==> src/rtl/awb_gain_sequencer.sv <==
`default_nettype none
// ============================================================================
// Module   : awb_gain_sequencer
// Purpose  : Runs R/G/B white-balance gain divisions on one shared serial
//            divider. Results are committed as a set on a frame boundary.
//            Optional gain clamping is enabled by defining AWB_GAIN_CLAMP_EN.
// Revision : 1.0
// ============================================================================
module awb_gain_sequencer #(
    parameter int unsigned          PRECISION = 16,
    parameter int unsigned          TIMEOUT   = 64,
    parameter logic [PRECISION-1:0] GAIN_MIN  = PRECISION'(16'h0040),
    parameter logic [PRECISION-1:0] GAIN_MAX  = PRECISION'(16'h0400)
) (
    input  logic                 clk,
    input  logic                 rst_n,
    input  logic                 mean_valid_i,
    input  logic [7:0]           r_mean_i,
    input  logic [7:0]           g_mean_i,
    input  logic [7:0]           b_mean_i,
    input  logic                 frame_start_i,
    output logic                 div_start_o,
    output logic [15:0]          div_dividend_o,
    output logic [7:0]           div_divisor_o,
    input  logic                 div_done_i,
    input  logic [PRECISION-1:0] div_quot_i,
    output logic                 busy_o,
    output logic [PRECISION-1:0] K_R_o,
    output logic [PRECISION-1:0] K_G_o,
    output logic [PRECISION-1:0] K_B_o,
    output logic                 gain_update_o,
    output logic                 err_o
);

    localparam int unsigned          c_CNT_W   = $clog2(TIMEOUT + 1);
    localparam logic [c_CNT_W-1:0]   c_TO_LAST = c_CNT_W'(TIMEOUT - 1);
    localparam logic [PRECISION-1:0] c_UNITY   = PRECISION'(256);
    localparam logic [1:0]           c_CH_B    = 2'd2;

    typedef enum logic [1:0] {
        S_IDLE = 2'd0,
        S_REQ  = 2'd1,
        S_WAIT = 2'd2,
        S_NEXT = 2'd3
    } state_t;

    state_t                r_state;
    state_t                w_state_nxt;
    logic                  w_div_start;
    logic                  w_timeout;
    logic                  w_store;
    logic [1:0]            r_ch;
    logic [7:0]            r_mean_grn;
    logic [7:0]            r_mean_blu;
    logic [15:0]           r_div_dividend;
    logic [7:0]            r_div_divisor;
    logic [c_CNT_W-1:0]    r_wait_cnt;
    logic [PRECISION-1:0]  r_work    [3];
    logic [PRECISION-1:0]  r_pending [3];
    logic                  r_pending_valid;
    logic [PRECISION-1:0]  r_k_r, r_k_g, r_k_b;
    logic                  r_gain_update;
    logic                  r_err;
    logic [9:0]            w_sum;
    logic [7:0]            w_k_mean;
    logic [PRECISION-1:0]  w_quot_raw;
    logic [PRECISION-1:0]  w_work_din;
    logic                  w_commit;

    function automatic logic [PRECISION-1:0] sat_gain(input logic [PRECISION-1:0] q);
        if (q < GAIN_MIN) return GAIN_MIN;
        if (q > GAIN_MAX) return GAIN_MAX;
        return q;
    endfunction

    assign w_sum    = {2'b00, r_mean_i} + {2'b00, g_mean_i} + {2'b00, b_mean_i};
    assign w_k_mean = 8'(w_sum / 10'd3);

    // A zero divisor never reaches the divider; it saturates in REQ instead.
    assign w_quot_raw = (r_state == S_REQ) ? '1 : div_quot_i;
`ifdef AWB_GAIN_CLAMP_EN
    assign w_work_din = sat_gain(w_quot_raw);
`else
    assign w_work_din = w_quot_raw;
`endif

    assign w_commit = frame_start_i && r_pending_valid;

    always_ff @(posedge clk or negedge rst_n) begin
        if (!rst_n) r_state <= S_IDLE;
        else        r_state <= w_state_nxt;
    end

    always_comb begin
        w_state_nxt = r_state;
        w_div_start = 1'b0;
        w_timeout   = 1'b0;
        w_store     = 1'b0;
        case (r_state)
            S_IDLE: if (mean_valid_i) w_state_nxt = S_REQ;
            S_REQ: begin
                if (r_div_divisor == 8'd0) begin
                    w_store     = 1'b1;
                    w_state_nxt = S_NEXT;
                end else begin
                    w_div_start = 1'b1;
                    w_state_nxt = S_WAIT;
                end
            end
            S_WAIT: begin
                if (div_done_i) begin
                    w_store     = 1'b1;
                    w_state_nxt = S_NEXT;
                end else if (r_wait_cnt == c_TO_LAST) begin
                    w_timeout   = 1'b1;
                    w_state_nxt = S_IDLE;
                end
            end
            S_NEXT:  w_state_nxt = (r_ch != c_CH_B) ? S_REQ : S_IDLE;
            default: w_state_nxt = S_IDLE;
        endcase
    end

    always_ff @(posedge clk or negedge rst_n) begin
        if (!rst_n) begin
            r_ch            <= 2'd0;
            r_mean_grn      <= 8'd0;
            r_mean_blu      <= 8'd0;
            r_div_dividend  <= 16'd0;
            r_div_divisor   <= 8'd0;
            r_wait_cnt      <= '0;
            r_pending_valid <= 1'b0;
            r_k_r           <= c_UNITY;
            r_k_g           <= c_UNITY;
            r_k_b           <= c_UNITY;
            r_gain_update   <= 1'b0;
            r_err           <= 1'b0;
            for (int i = 0; i < 3; i++) begin
                r_work[i]    <= '0;
                r_pending[i] <= '0;
            end
        end else begin
            r_gain_update <= w_commit;
            // Commit consumes the previously registered pending set; a set
            // finishing in this same cycle re-arms pending_valid below.
            if (w_commit) begin
                r_k_r           <= r_pending[0];
                r_k_g           <= r_pending[1];
                r_k_b           <= r_pending[2];
                r_pending_valid <= 1'b0;
            end
            if (w_timeout) r_err <= 1'b1;
            if (w_store) begin
                for (int i = 0; i < 3; i++)
                    if (r_ch == 2'(i)) r_work[i] <= w_work_din;
            end
            case (r_state)
                S_IDLE: begin
                    if (mean_valid_i) begin
                        r_ch           <= 2'd0;
                        r_mean_grn     <= g_mean_i;
                        r_mean_blu     <= b_mean_i;
                        r_div_dividend <= {w_k_mean, 8'd0};
                        r_div_divisor  <= r_mean_i;
                    end
                end
                S_REQ:  r_wait_cnt <= '0;
                S_WAIT: r_wait_cnt <= r_wait_cnt + 1'b1;
                S_NEXT: begin
                    if (r_ch != c_CH_B) begin
                        r_ch          <= r_ch + 2'd1;
                        r_div_divisor <= (r_ch == 2'd0) ? r_mean_grn : r_mean_blu;
                    end else begin
                        for (int i = 0; i < 3; i++) r_pending[i] <= r_work[i];
                        r_pending_valid <= 1'b1;
                    end
                end
                default: ;
            endcase
        end
    end

    assign div_start_o    = w_div_start;
    assign div_dividend_o = r_div_dividend;
    assign div_divisor_o  = r_div_divisor;
    assign busy_o         = (r_state != S_IDLE);
    assign K_R_o          = r_k_r;
    assign K_G_o          = r_k_g;
    assign K_B_o          = r_k_b;
    assign gain_update_o  = r_gain_update;
    assign err_o          = r_err;

endmodule
`default_nettype wire
==> config.mk <==
export PLATFORM = ihp-sg13g2
export DESIGN_NAME = awb_gain_sequencer
export DESIGN_NICKNAME = d
export VERILOG_FILES = /design/src/rtl/awb_gain_sequencer.sv
export SDC_FILE = /design/constraint.sdc
export NUM_CORES = 1
export LEC_CHECK = 0
export ABC_CLOCK_PERIOD_IN_PS = 5400
export BUFFER_PORTS_ARGS = -buffer_cell sg13g2_buf_1
export CAP_MARGIN = 20
export CORE_AREA = 18 18 183 186
export CTS_CLUSTER_SIZE = 6
export DETAILED_ROUTE_END_ITERATION = 16
export DIE_AREA = 0 0 201 204
export HOLD_SLACK_MARGIN = 0.12
export PLACE_DENSITY = 0.95
export SLEW_MARGIN = 5
export SYNTH_ARGS = -nofsm -noshare
export SYNTH_HDL_FRONTEND = slang
export SYNTH_SLANG_ARGS = --single-unit
==> constraint.sdc <==
create_clock -name clk -period 5.4 [get_ports clk]
set_input_delay 1.08 -clock clk [delete_from_list [all_inputs] [get_ports clk]]
set_output_delay 1.08 -clock clk [all_outputs]
set_load 0.05 [all_outputs]
==> metrics.txt, run 1 <==
outcome=finished, violations left; violated checks=fanout limit; leakage power=682 nW; classification of the worst-slack hold path=reg -> reg; Yosys cell types=34; initial antenna violation count=0; count of clock tree sinks=190; clock share of power=0.224; TNS Setup=0 ns; most congested layer reported by global routing=Metal2; hold worst-path end=div_dividend_o[12]; Metal4 usage=0.00790; Syn Std Cell Area=around 17,000 um^2; flop-to-flop setup slack=approximately 3.6 ns; period utilization=0.685; Crit Path Max Fanout=7; Vias per Instance=7.03; hold-fix buffer count after cts=0; wire length of the first global-routing pass=52,700 um; die width=roughly 200 um; number of cells on the worst hold path=2; number of pins exceeding their max-slew limit in the final report=0; most common library cell in the layout ignoring fill and taps=sg13g2_buf_1; remaining routing DRC violations=0; mean routed wirelength per cell=~33 um; share of synthesized area occupied by flip-flops and latches=0.561; vias in the first global route=7,099; worst hold path startpoint=div_dividend_o[12]; total CTS buffers=49; global-route Metal3 utilization=0.145; sequential power share=0.515; number of optimization iterations in the first detailed-route pass=4; GRT Metal2 Usage=0.310; final hold viol count=0; area growth from synthesis to layout=14.4%; total via count in the routed design=7,336; Global Route Usage Sum=0.112; count of instances resized after the clock tree is built=0; Worst Reg-to-Reg Cells=7; source of the worst register-to-register timing path=r_state[0]; Cell Rows=between 40 and 50; ports placed on the boundary=approximately 120; diode count=0; Final Skew=0.0194 ns; root buf cell=sg13g2_buf_8; Most used DFF post-synth=sg13g2_dfrbpq_1; final setup violating endpoints=0; HPWL after DPL=about 24,000 um; pin count of the biggest net entering global routing=17; start point of the critical path=b_mean_i[0]; gr ovfl total=0; ANT nets after route=0; fraction of layout cells with a size suffix above 1=0.0546; clock tree from TritonCTS=built; vertical extent of the die=~200 um; total of flip-flops plus latches after synthesis=190; sequential cell area in the final layout=~9300 um^2; final critical-path required period=roughly 3.7 ns; quantity of I/O buffers inserted on ports=about 110; net total in the final layout=approximately 1,100; initial drt markers=588; worst-margin pin slew=roughly 0.56 ns; unrepaired setup endpoints after global routing=no; weighted congestion at the end of routability-driven global placement=approximately 0.50; data arrival time of the critical path=3.93 ns; power dissipated by switching net loads=~1.7 mW; Pwr Total=approximately 5.9 mW; Die Footprint=about 41,000 um^2; capturing element type of the critical path=flip-flop; Critical Path Start Type=input port; worst hold margin=around 0.28 ns; internal power consumption=around 4.2 mW; cell area power density=312 nW/um^2; critical setup path kind=in -> reg; Clk pin slew, worst setup/hold paths=roughly 0.030 ns; data required time at the worst endpoint=between 5 and 6 ns; final design utilization=0.692; mean post-synth cell area=roughly 19 um^2; Worst slew margin=0.775; number of instances in the synthesized netlist=approximately 860; clock network latency to the later pin of the worst-skew pair=~0.38 ns; switching fraction of total power=0.286; max capacitance violation total=0; area of the multi-input gates=around 6500 um^2; highest-count cells in the layout ignoring fill and taps=sg13g2_buf_1, sg13g2_dfrbpq_1, sg13g2_mux2_1; achievable frequency=about 0.27 GHz; combinational power share=0.261; Core Box Area=27,400 um^2; num tapcells=0; wire length reported by the detailed router=around 35,000 um; maximum number of buffers from clock root to sink=3; pins over their fanout limit=1; initial standard-cell utilization of the core=0.605; fillers=1,110; reg-to-reg critical path endpoint=r_pending[1]; Post-CTS Setup Bufs=0; total number of yosys warnings=1; H-tree levels=5; VDD IR-drop max=between 5 and 6 mV
worst max-delay path by stage:
stage / cells after the start / endpoint / slack (ns)
after floorplan: 18 / div_dividend_o[8] / 2.10
after global placement: 17 / div_dividend_o[8] / 1.63
after detailed placement: 17 / div_dividend_o[8] / 1.42
after CTS: 17 / div_dividend_o[8] / 1.79
after global routing: 17 / div_dividend_o[8] / 1.52
final: 17 / div_dividend_o[8] / 1.70
per-stage QoR:
step	instances	setup WS, ns	instance area, um^2
final	1044	1.70	19000
after global routing	1044	1.52	19000
after CTS	1044	1.79	19000
after floorplan	864	2.10	16600
after detailed placement	993	1.42	17400
after global placement	993	1.63	17400
per-layer routing:
layer	share of wire	wire length, um
Metal5	0.00014	5
Metal4	0.070	2430
Metal3	0.37	13100
Metal2	0.56	19400
critical path, cell delays in order:
cell and delay [ns]:
sg13g2_buf_1 0.12, sg13g2_a21o_2 0.14, sg13g2_a22oi_1 0.09, sg13g2_or2_1 0.17, sg13g2_o21ai_1 0.26, sg13g2_nand3_1 0.17, sg13g2_a21oi_2 0.16, sg13g2_xnor2_1 0.28
sg13g2_a221oi_1 0.19, sg13g2_o21ai_1 0.14, sg13g2_and4_1 0.25, sg13g2_buf_1 0.16, sg13g2_nor2b_2 0.15, sg13g2_a21oi_2 0.05, sg13g2_a221oi_1 0.27, sg13g2_nand3b_1 0.15
sg13g2_nand4_1 0.11
registers in the layout (all words and copies together) (netlist names), 2 cells and up:
signal          count
K_R_o              16
r_ch                2
r_work             48
r_mean_grn          8
r_pending          48
r_state             2
K_G_o              16
r_mean_blu          8
K_B_o              16
r_wait_cnt          7
div_dividend_o      8
div_divisor_o       8
power by group through the flow:
stage	registers [mW]	clock network (mW)	logic (mW)
after floorplan	3.23	0	0.876
after global placement	3.01	0	1.43
after detailed placement	3.04	0	1.49
after CTS	3.05	1.33	1.54
after global routing	3.09	1.38	1.65
final	3.05	1.33	1.55
Yosys cell counts, types with 3 or more instances:
| library cell | number | share of area |
|---|---|---|
| sg13g2_buf_4 | 3 | 0.0026 |
| sg13g2_nand2_1 | 45 | 0.020 |
| sg13g2_inv_1 | 24 | 0.0079 |
| sg13g2_a22oi_1 | 7 | 0.0046 |
| sg13g2_a21o_1 | 10 | 0.0077 |
| sg13g2_nand4_1 | 8 | 0.0053 |
| sg13g2_xor2_1 | 7 | 0.0061 |
| sg13g2_a21oi_2 | 4 | 0.0035 |
| sg13g2_buf_8 | 6 | 0.0085 |
| sg13g2_nand2b_1 | 7 | 0.0038 |
| sg13g2_nand3b_1 | 5 | 0.0038 |
| sg13g2_dfrbpq_1 | 190 | 0.56 |
| sg13g2_a221oi_1 | 9 | 0.0079 |
| sg13g2_nor3_1 | 17 | 0.0093 |
| sg13g2_nor2b_1 | 11 | 0.0060 |
| sg13g2_xnor2_1 | 28 | 0.025 |
| sg13g2_and2_1 | 11 | 0.0060 |
| sg13g2_buf_1 | 57 | 0.025 |
| sg13g2_nor4_1 | 9 | 0.0059 |
| sg13g2_or2_1 | 8 | 0.0044 |
| sg13g2_nand3_1 | 15 | 0.0082 |
| sg13g2_mux2_1 | 126 | 0.14 |
| sg13g2_a21oi_1 | 80 | 0.044 |
| sg13g2_nor2_1 | 104 | 0.046 |
| sg13g2_o21ai_1 | 54 | 0.030 |
kinds of logic after synthesis:
group / synth area share
flops: 0.561
other cells: 0.000438
mux: 0.140
simple gates: 0.126
buf+inv: 0.0440
xor+xnor: 0.0306
compound gates: 0.0978
final cells by class:
type                       instances  area share
inverter                          24     0.00689
multi-input combinational        576       0.345
tie                                8     0.00306
sequential                       190       0.491
timing repair buffer             195      0.0746
clock inverter                     2    0.000574
clock buffer                      49      0.0793
No activity file was read; power rests on OpenSTA's default activity.
==> run 2, diff against run 1 <==
--- a/config.mk
+++ b/config.mk
@@ -5,7 +5,8 @@
 export SDC_FILE = /design/constraint.sdc
 export NUM_CORES = 1
 export LEC_CHECK = 0
-export ABC_CLOCK_PERIOD_IN_PS = 5400
+export ABC_AREA = 1
+export ABC_CLOCK_PERIOD_IN_PS = 3750
 export BUFFER_PORTS_ARGS = -buffer_cell sg13g2_buf_1
 export CAP_MARGIN = 20
 export CORE_AREA = 18 18 183 186
@@ -13,7 +14,7 @@
 export DETAILED_ROUTE_END_ITERATION = 16
 export DIE_AREA = 0 0 201 204
 export HOLD_SLACK_MARGIN = 0.12
-export PLACE_DENSITY = 0.95
+export PLACE_DENSITY = 0.91
 export SLEW_MARGIN = 5
 export SYNTH_ARGS = -nofsm -noshare
 export SYNTH_HDL_FRONTEND = slang
==> constraint.sdc (replaced) <==
create_clock -name clk -period 3.75 [get_ports clk]
set_input_delay 0.75 -clock clk [delete_from_list [all_inputs] [get_ports clk]]
set_output_delay 0.75 -clock clk [all_outputs]
set_load 0.05 [all_outputs]
==> run 2 against run 1 <==
Compared with the run above:
- the run still ends with fanout limit unresolved
- sequential power increased by 38%
- area after synthesis decreased by 7.5%
- register-to-register slack got worse by 1.9 ns
- critical path depth increased by 15
- first-iteration DRC count decreased by 38%
- clock power increased by 41%
- worst setup slack got worse by 1.1 ns
- clock skew increased by 0.0087 ns
- hold slack got worse by 0.0015 ns
- critical path type unchanged
- largest cell class unchanged
==> metrics.txt, run 2 <==
highest-count cells in the layout ignoring fill and taps=sg13g2_dfrbpq_1, sg13g2_buf_1, sg13g2_nand2_1; num tapcells=0 (unchanged); total of flip-flops plus latches after synthesis=190 (unchanged); post-synthesis cell type with the largest combined area=sg13g2_dfrbpq_1; Post-CTS Setup Bufs=0 (unchanged); mean routed wirelength per cell=26.7 um (-20%); critical setup path kind=in -> reg; ANT nets after route=0 (unchanged); leakage power=735 nW (+7.8%); number of cells in the design after placement=1,017 (+2.4%); VDD IR-drop max=4.04 mV (-20%); Die Footprint=41,000 um^2 (unchanged); maximum number of buffers from clock root to sink=3 (unchanged); data required time at the worst endpoint=4.02 ns (-1.61 ns); synthesized-area fraction occupied by and/or/nand/nor cells=0.153 (+0.0275); pins over their fanout limit=1 (unchanged); Crit Path Max Fanout=4 (-3); number of non-filler instances in the completed layout=1,068 (+2.3%); HPWL after DPL=21,700 um (-11%); Most used DFF post-synth=sg13g2_dfrbpq_1; net total in the final layout=1,113 (+2.2%); Pwr Total=8.10 mW (+37%); fillers=1,198 (+7.9%); share of synthesized area occupied by flip-flops and latches=0.607 (+0.0458); multiplexer share of the synthesized area=0.0592 (-0.0810); worst-path cell with the longest stage delay=sg13g2_o21ai_1; count of clock tree sinks=190 (unchanged); Global Route Usage Sum=0.0933 (-0.0182); number of pins exceeding their max-slew limit in the final report=0 (unchanged); hold worst-path end=err_o; fraction of layout cells with a size suffix above 1=0.0665 (+0.0119); final standard cell area without fillers=17,900 um^2 (-5.5%); commonest cells in the synthesized netlist=sg13g2_dfrbpq_1, sg13g2_nand2_1, sg13g2_o21ai_1, sg13g2_inv_1, sg13g2_mux2_1; Synth top area share=0.607 (+0.0458); initial drt markers=366 (-38%); Worst slew margin=0.845 (+0.0706); largest cells by area after synthesis=sg13g2_dfrbpq_1, sg13g2_nand2_1, sg13g2_o21ai_1, sg13g2_mux2_1, sg13g2_inv_1; cell repeated most along the worst path=sg13g2_nand2_2; complex-gate fraction of the synthesized area=0.0985 (+0.000639); classification of the worst-slack hold path=reg -> reg; total number of yosys warnings=1 (unchanged); data arrival time of the critical path=3.37 ns (-0.56 ns); H-tree levels=5 (unchanged); clock network latency to the later pin of the worst-skew pair=0.38 ns (about the same); worst hold path startpoint=err_o; number of instances in the synthesized netlist=868 (+1.3%); reg-to-reg critical path endpoint=r_work[43]; quantity of I/O buffers inserted on ports=112 (unchanged); vertical extent of the die=204 um (unchanged); hold-fix buffer count after cts=0 (unchanged); wire length of the first global-routing pass=44,600 um (-15%); buffers and inverters on the worst path=1 (-1); largest stage delay on the critical path=0.20 ns (-0.08 ns); Critical Path Start Type=input port; achievable frequency=approximately 0.32 GHz; minimum setup slack in the final design=0.651 ns (-1.05 ns); weighted congestion at the end of routability-driven global placement=0.544 (+8.6%); violated checks=fanout limit; mean post-synth cell area=17.7 um^2 (-8.7%); count of instances resized after the clock tree is built=0 (unchanged); cell area power density=452 nW/um^2 (+45%); die width=201 um (unchanged); initial standard-cell utilization of the core=0.560 (-0.0457); final design utilization=0.654 (-0.0384); worst-margin pin slew=0.388 ns (-0.177 ns); DP Area=16,400 um^2 (-6.0%); TNS Setup=0 ns (unchanged); source of the worst register-to-register timing path=div_divisor_o[6]; Syn Std Cell Area=15,300 um^2 (-7.5%); gr ovfl total=0 (unchanged); final setup violating endpoints=0 (unchanged); root buf cell=sg13g2_buf_8; final hold viol count=0 (unchanged); Core Box Area=27,400 um^2 (unchanged); length of routed Metal4 wiring=910 um (-63%); post-synthesis share of cell area spent on xor and xnor gates=0.0227 (-0.00792); clock tree from TritonCTS=built; wire length reported by the detailed router=28,600 um (-18%); remaining routing DRC violations=0 (unchanged); Yosys cell types=26 (-24%); number of optimization iterations in the first detailed-route pass=4 (unchanged); Cell Rows=44 (unchanged); Final Skew=0.0280 ns (+0.00868 ns); number of cells on the worst hold path=1 (-1); area growth from synthesis to layout=16.8%; total via count in the routed design=6,476 (-12%); max capacitance violation total=0 (unchanged); initial antenna violation count=0 (unchanged); worst hold margin=0.281 ns (-0.00152 ns); unrepaired setup endpoints after global routing=no; dominant combinational cell family by area after synthesis=simple AND/OR/NAND/NOR gates; top-count cell post-synth=sg13g2_dfrbpq_1; ports placed on the boundary=121 (unchanged); pre-CTS setup slack=0.307 ns (-1.11 ns); Vias per Instance=6.06 (-14%); kind of cell adding the most delay to the critical path=simple AND/OR/NAND/NOR gates; pin count of the biggest net entering global routing=17 (unchanged); total CTS buffers=49 (unchanged); routed length on Metal3=12,000 um (-8.4%); Clk pin slew, worst setup/hold paths=0.03 ns (about the same); highest routing layer actually used=Metal5; biggest registers after layout=r_pending: 48 flops, r_work: 48 flops; diode count=0 (unchanged); flop-to-flop setup slack=1.66 ns (-1.92 ns); vias in the first global route=6,494 (-8.5%); WL Metal2=15,700 um (-19%); outcome=finished, violations left; Worst Reg-to-Reg Cells=12 (+5); period utilization=0.826; capturing element type of the critical path=flip-flop; final critical-path required period=between 3 and 4 ns
[run 2: cells by family (layout without fill, tap and decap cells)]
logic type | after synthesis | after routing
flops | 190 | 190
mux | 50 | 50
simple gates | 293 | 293
buf+inv | 147 | 340
xor+xnor | 24 | 24
other cells | 1 | 8
compound gates | 163 | 163
[run 2: worst max-delay path by stage]
| stage | from | end | slack [ns] | cells after the start |
|---|---|---|---|---|
| after detailed placement | r_mean_i[0] | div_dividend_o[8] | 0.31 | 32 |
| after global routing | r_mean_i[0] | div_dividend_o[8] | 0.36 | 30 |
| final | r_mean_i[0] | div_dividend_o[8] | 0.65 | 32 |
| after global placement | r_mean_i[0] | div_dividend_o[8] | 0.53 | 30 |
| after floorplan | b_mean_i[0] | div_dividend_o[8] | 0.77 | 29 |
| after CTS | r_mean_i[0] | div_dividend_o[8] | 0.71 | 32 |
[run 2: metal layers]
layer,track usage,vias up
Metal1,-,3340
Metal2,0.244,2941
Metal3,0.139,193
Metal4,0.000527,2
Metal5,0,-
[run 2: report_power, final]
group	total (mW)	internal (mW)	switching, mW
Combinational	2.01	0.634	1.37
Sequential	4.22	3.96	0.260
Clock	1.88	1.27	0.609
Total	8.10	5.86	2.24
[run 2: worst register-to-register path, stage delays in order, from the launching register on]
cell	delay, ns
sg13g2_dfrbpq_1	0.19
sg13g2_nor4_1	0.17
sg13g2_nand3_1	0.10
sg13g2_nor3_1	0.21
sg13g2_nand2_1	0.09
sg13g2_o21ai_1	0.10
sg13g2_and2_1	0.21
sg13g2_buf_1	0.19
sg13g2_buf_1	0.19
sg13g2_buf_1	0.17
sg13g2_buf_1	0.19
sg13g2_nand2_1	0.08
sg13g2_o21ai_1	0.06
[run 2: final cells by class]
| type | instances | area, um^2 | area share |
|---|---|---|---|
| multi-input cells | 530 | 5110 | 0.285 |
| flip-flops and latches | 190 | 9310 | 0.520 |
| repair buffers | 190 | 1380 | 0.0770 |
| inverters | 99 | 541 | 0.0302 |
| clock inverters | 2 | 10.9 | 0.000608 |
| tie cells | 8 | 58.1 | 0.00324 |
| clock buffers | 49 | 1500 | 0.0840 |
==> run 3, diff against run 2 <==
--- a/config.mk
+++ b/config.mk
@@ -6,15 +6,15 @@
 export NUM_CORES = 1
 export LEC_CHECK = 0
 export ABC_AREA = 1
-export ABC_CLOCK_PERIOD_IN_PS = 3750
+export ABC_CLOCK_PERIOD_IN_PS = 2740
 export BUFFER_PORTS_ARGS = -buffer_cell sg13g2_buf_1
 export CAP_MARGIN = 20
-export CORE_AREA = 18 18 183 186
+export CORE_AREA = 18 18 193 196
 export CTS_CLUSTER_SIZE = 6
 export DETAILED_ROUTE_END_ITERATION = 16
-export DIE_AREA = 0 0 201 204
+export DIE_AREA = 0 0 211 214
 export HOLD_SLACK_MARGIN = 0.12
-export PLACE_DENSITY = 0.91
+export PLACE_DENSITY = 0.86
 export SLEW_MARGIN = 5
 export SYNTH_ARGS = -nofsm -noshare
 export SYNTH_HDL_FRONTEND = slang
==> constraint.sdc (replaced) <==
create_clock -name clk -period 2.74 [get_ports clk]
set_input_delay 0.548 -clock clk [delete_from_list [all_inputs] [get_ports clk]]
set_output_delay 0.548 -clock clk [all_outputs]
set_load 0.05 [all_outputs]
==> run 3 against run 2 <==
Compared with the run above:
- critical endpoint is now r_mean_grn[2]
- clock skew fell by 0.019 ns
- the run ends with fanout limit, setup timing unresolved
- wire length rose by 10%
- largest cell class unchanged
- count of clock-buffer cells in the layout did not move
- critical path depth rose by 6
- non-clock buffer count rose by 117
- critical path type unchanged
- largest power group unchanged
- global-route usage fell by 0.95 points
==> metrics.txt, run 3 (synthesis gave the netlist of run 2 again) <==
wire length reported by the detailed router=31,400 um (+10%); cell area power density=593 nW/um^2 (+31%); max capacitance violation total=0 (unchanged); H-tree levels=5 (unchanged); biggest registers after layout=r_pending: 48 flops, r_work: 48 flops; pins over their fanout limit=1 (unchanged); data required time at the worst endpoint=2.98 ns (-1.04 ns); classification of the worst-slack hold path=reg -> reg; Global Route Usage Sum=0.0838 (-0.00953); Worst Reg-to-Reg Cells=10 (-2); gr ovfl total=0 (unchanged); data arrival time of the critical path=3.33 ns (-0.04 ns); final standard cell area without fillers=19,000 um^2 (+6.1%); Vias per Instance=5.83 (-3.9%); Cell Rows=46 (+4.5%); initial standard-cell utilization of the core=0.505 (-0.0552); cell repeated most along the worst path=sg13g2_buf_1; maximum number of buffers from clock root to sink=3 (unchanged); period utilization=1.13; hold worst-path end=K_B_o[8]; flop-to-flop setup slack=0.94 ns (-0.72 ns); clock network latency to the later pin of the worst-skew pair=0.37 ns (about the same); worst hold path startpoint=r_pending[8]; initial drt markers=396 (+8.2%); VDD IR-drop max=14.5 mV (+260%); outcome=finished, violations left; pin count of the biggest net entering global routing=17 (unchanged); vias in the first global route=6,605 (+1.7%); die width=211 um (+5.0%); reg-to-reg critical path endpoint=r_work[23]; largest stage delay on the critical path=0.11 ns (-0.09 ns); fraction of layout cells with a size suffix above 1=0.0827 (+0.0162); capturing element type of the critical path=flip-flop; length of routed Metal4 wiring=2120 um (+130%); Critical Path Start Type=input port; total CTS buffers=49 (unchanged); TNS Setup=-1.04 ns (-1.04 ns); ANT nets after route=0 (unchanged); Pwr Total=11.3 mW (+39%); Die Footprint=45,200 um^2 (+10%); leakage power=870 nW (+18%); root buf cell=sg13g2_buf_8; worst-margin pin slew=0.389 ns (+0.000845 ns); diode count=0 (unchanged); Metal4 usage=0.00368 (+0.00316); unrepaired setup endpoints after global routing=yes; hold-fix buffer count after cts=0 (unchanged); ports placed on the boundary=121 (unchanged); highest-count cells in the layout ignoring fill and taps=sg13g2_buf_1, sg13g2_dfrbpq_1, sg13g2_nand2_1; final hold viol count=0 (unchanged); quantity of I/O buffers inserted on ports=112 (unchanged); Final Skew=0.00937 ns (-0.0187 ns); Worst slew margin=0.845 (about the same); most congested layer reported by global routing=Metal2; most common library cell in the layout ignoring fill and taps=sg13g2_buf_1; worst-path cell with the longest stage delay=sg13g2_buf_1; number of pins exceeding their max-slew limit in the final report=0 (unchanged); achievable frequency=between 0.3 and 0.4 GHz; HPWL after DPL=21,900 um (+0.89%); mean routed wirelength per cell=26.5 um (-0.80%); number of optimization iterations in the first detailed-route pass=4 (unchanged); wire length of the first global-routing pass=44,400 um (-0.44%); number of cells on the worst hold path=1 (unchanged); weighted congestion at the end of routability-driven global placement=0.545 (+0.11%); remaining routing DRC violations=0 (unchanged); violated checks=fanout limit, setup timing; final setup violating endpoints=5 (+5); kind of cell adding the most delay to the critical path=buffers and inverters; critical setup path kind=in -> reg; count of clock tree sinks=190 (unchanged); source of the worst register-to-register timing path=div_divisor_o[6]; Clk pin slew, worst setup/hold paths=0.03 ns (about the same); buffers and inverters on the worst path=37 (+36); DP Area=16,800 um^2 (+2.7%); initial antenna violation count=0 (unchanged); WL Metal2=17,100 um (+9.0%); final critical-path required period=about 3 ns; num tapcells=0 (unchanged); Crit Path Max Fanout=2 (-2); Core Box Area=30,400 um^2 (+11%); clock tree from TritonCTS=built; GRT Metal2 Usage=0.218 (-0.0262); routed length on Metal3=12,200 um (+2.1%); global-route Metal3 utilization=0.125 (-0.0132); total via count in the routed design=6,903 (+6.6%); net total in the final layout=1,230 (+11%); area growth from synthesis to layout=24.0%; vertical extent of the die=214 um (+4.9%); minimum setup slack in the final design=-0.350 ns (-1.00 ns)
==> run 3: area by class of cell <==
type,instances,area [um^2]
clock buffer,49,1500
clock inverter,2,10.9
fill,1381,11400
inverter,99,561
multi-input combinational,530,5150
sequential,190,9310
tie,8,58.1
timing repair buffer,307,2410
==> run 3: layer usage <==
layer	vias up	part of all wire
Metal2	3086	0.54
Metal1	3569	-
Metal4	6	0.067
Metal3	242	0.39
Metal5	-	0.00016
==> run 3: worst max path at each step <==
stage                startpoint  slack (ns)           endpoint  depth (start not counted)
finish              g_mean_i[2]       -0.35      r_mean_grn[2]                         38
global route        g_mean_i[3]       -0.48  div_dividend_o[8]                         28
CTS                 r_mean_i[2]        0.01  div_dividend_o[8]                         33
detailed placement  r_mean_i[2]       -0.36  div_dividend_o[8]                         33
global placement    r_mean_i[0]       -0.13  div_dividend_o[8]                         28
floorplan           b_mean_i[0]       -0.04  div_dividend_o[8]                         29
==> run 3: timing repair <==
item	4_1_cts	5_1_grt
gates resized for setup	0	38
endpoints found under the setup margin	0	3
endpoints found under the hold margin	0	0
setup buffers	0	58
==> run 3: where the power goes <==
part	switching (mW)	internal [mW]	total (mW)
clock	0.828	1.73	2.56
combinational	1.93	1.00	2.93
sequential	0.358	5.42	5.77
==> run 3: worst register-to-register path: stages (launching register included) <==
cell and delay [ns]:
sg13g2_dfrbpq_1 0.21, sg13g2_nor4_1 0.18, sg13g2_nand3_1 0.11, sg13g2_nor3_1 0.19, sg13g2_nand2_1 0.09, sg13g2_o21ai_1 0.11, sg13g2_and2_1 0.23, sg13g2_buf_1 0.18
sg13g2_buf_1 0.20, sg13g2_nand2_1 0.11, sg13g2_o21ai_1 0.07
==> run 3: stage by stage <==
stage,instances,setup WS (ns),hold slack (ns),util
finish,1185,-0.350,0.285,0.626
global route,1185,-0.478,0.299,0.626
CTS,1128,0.0124,0.283,0.604
detailed placement,1077,-0.362,0.274,0.554
global placement,1077,-0.128,0.268,0.554
floorplan,875,-0.0361,0.258,-
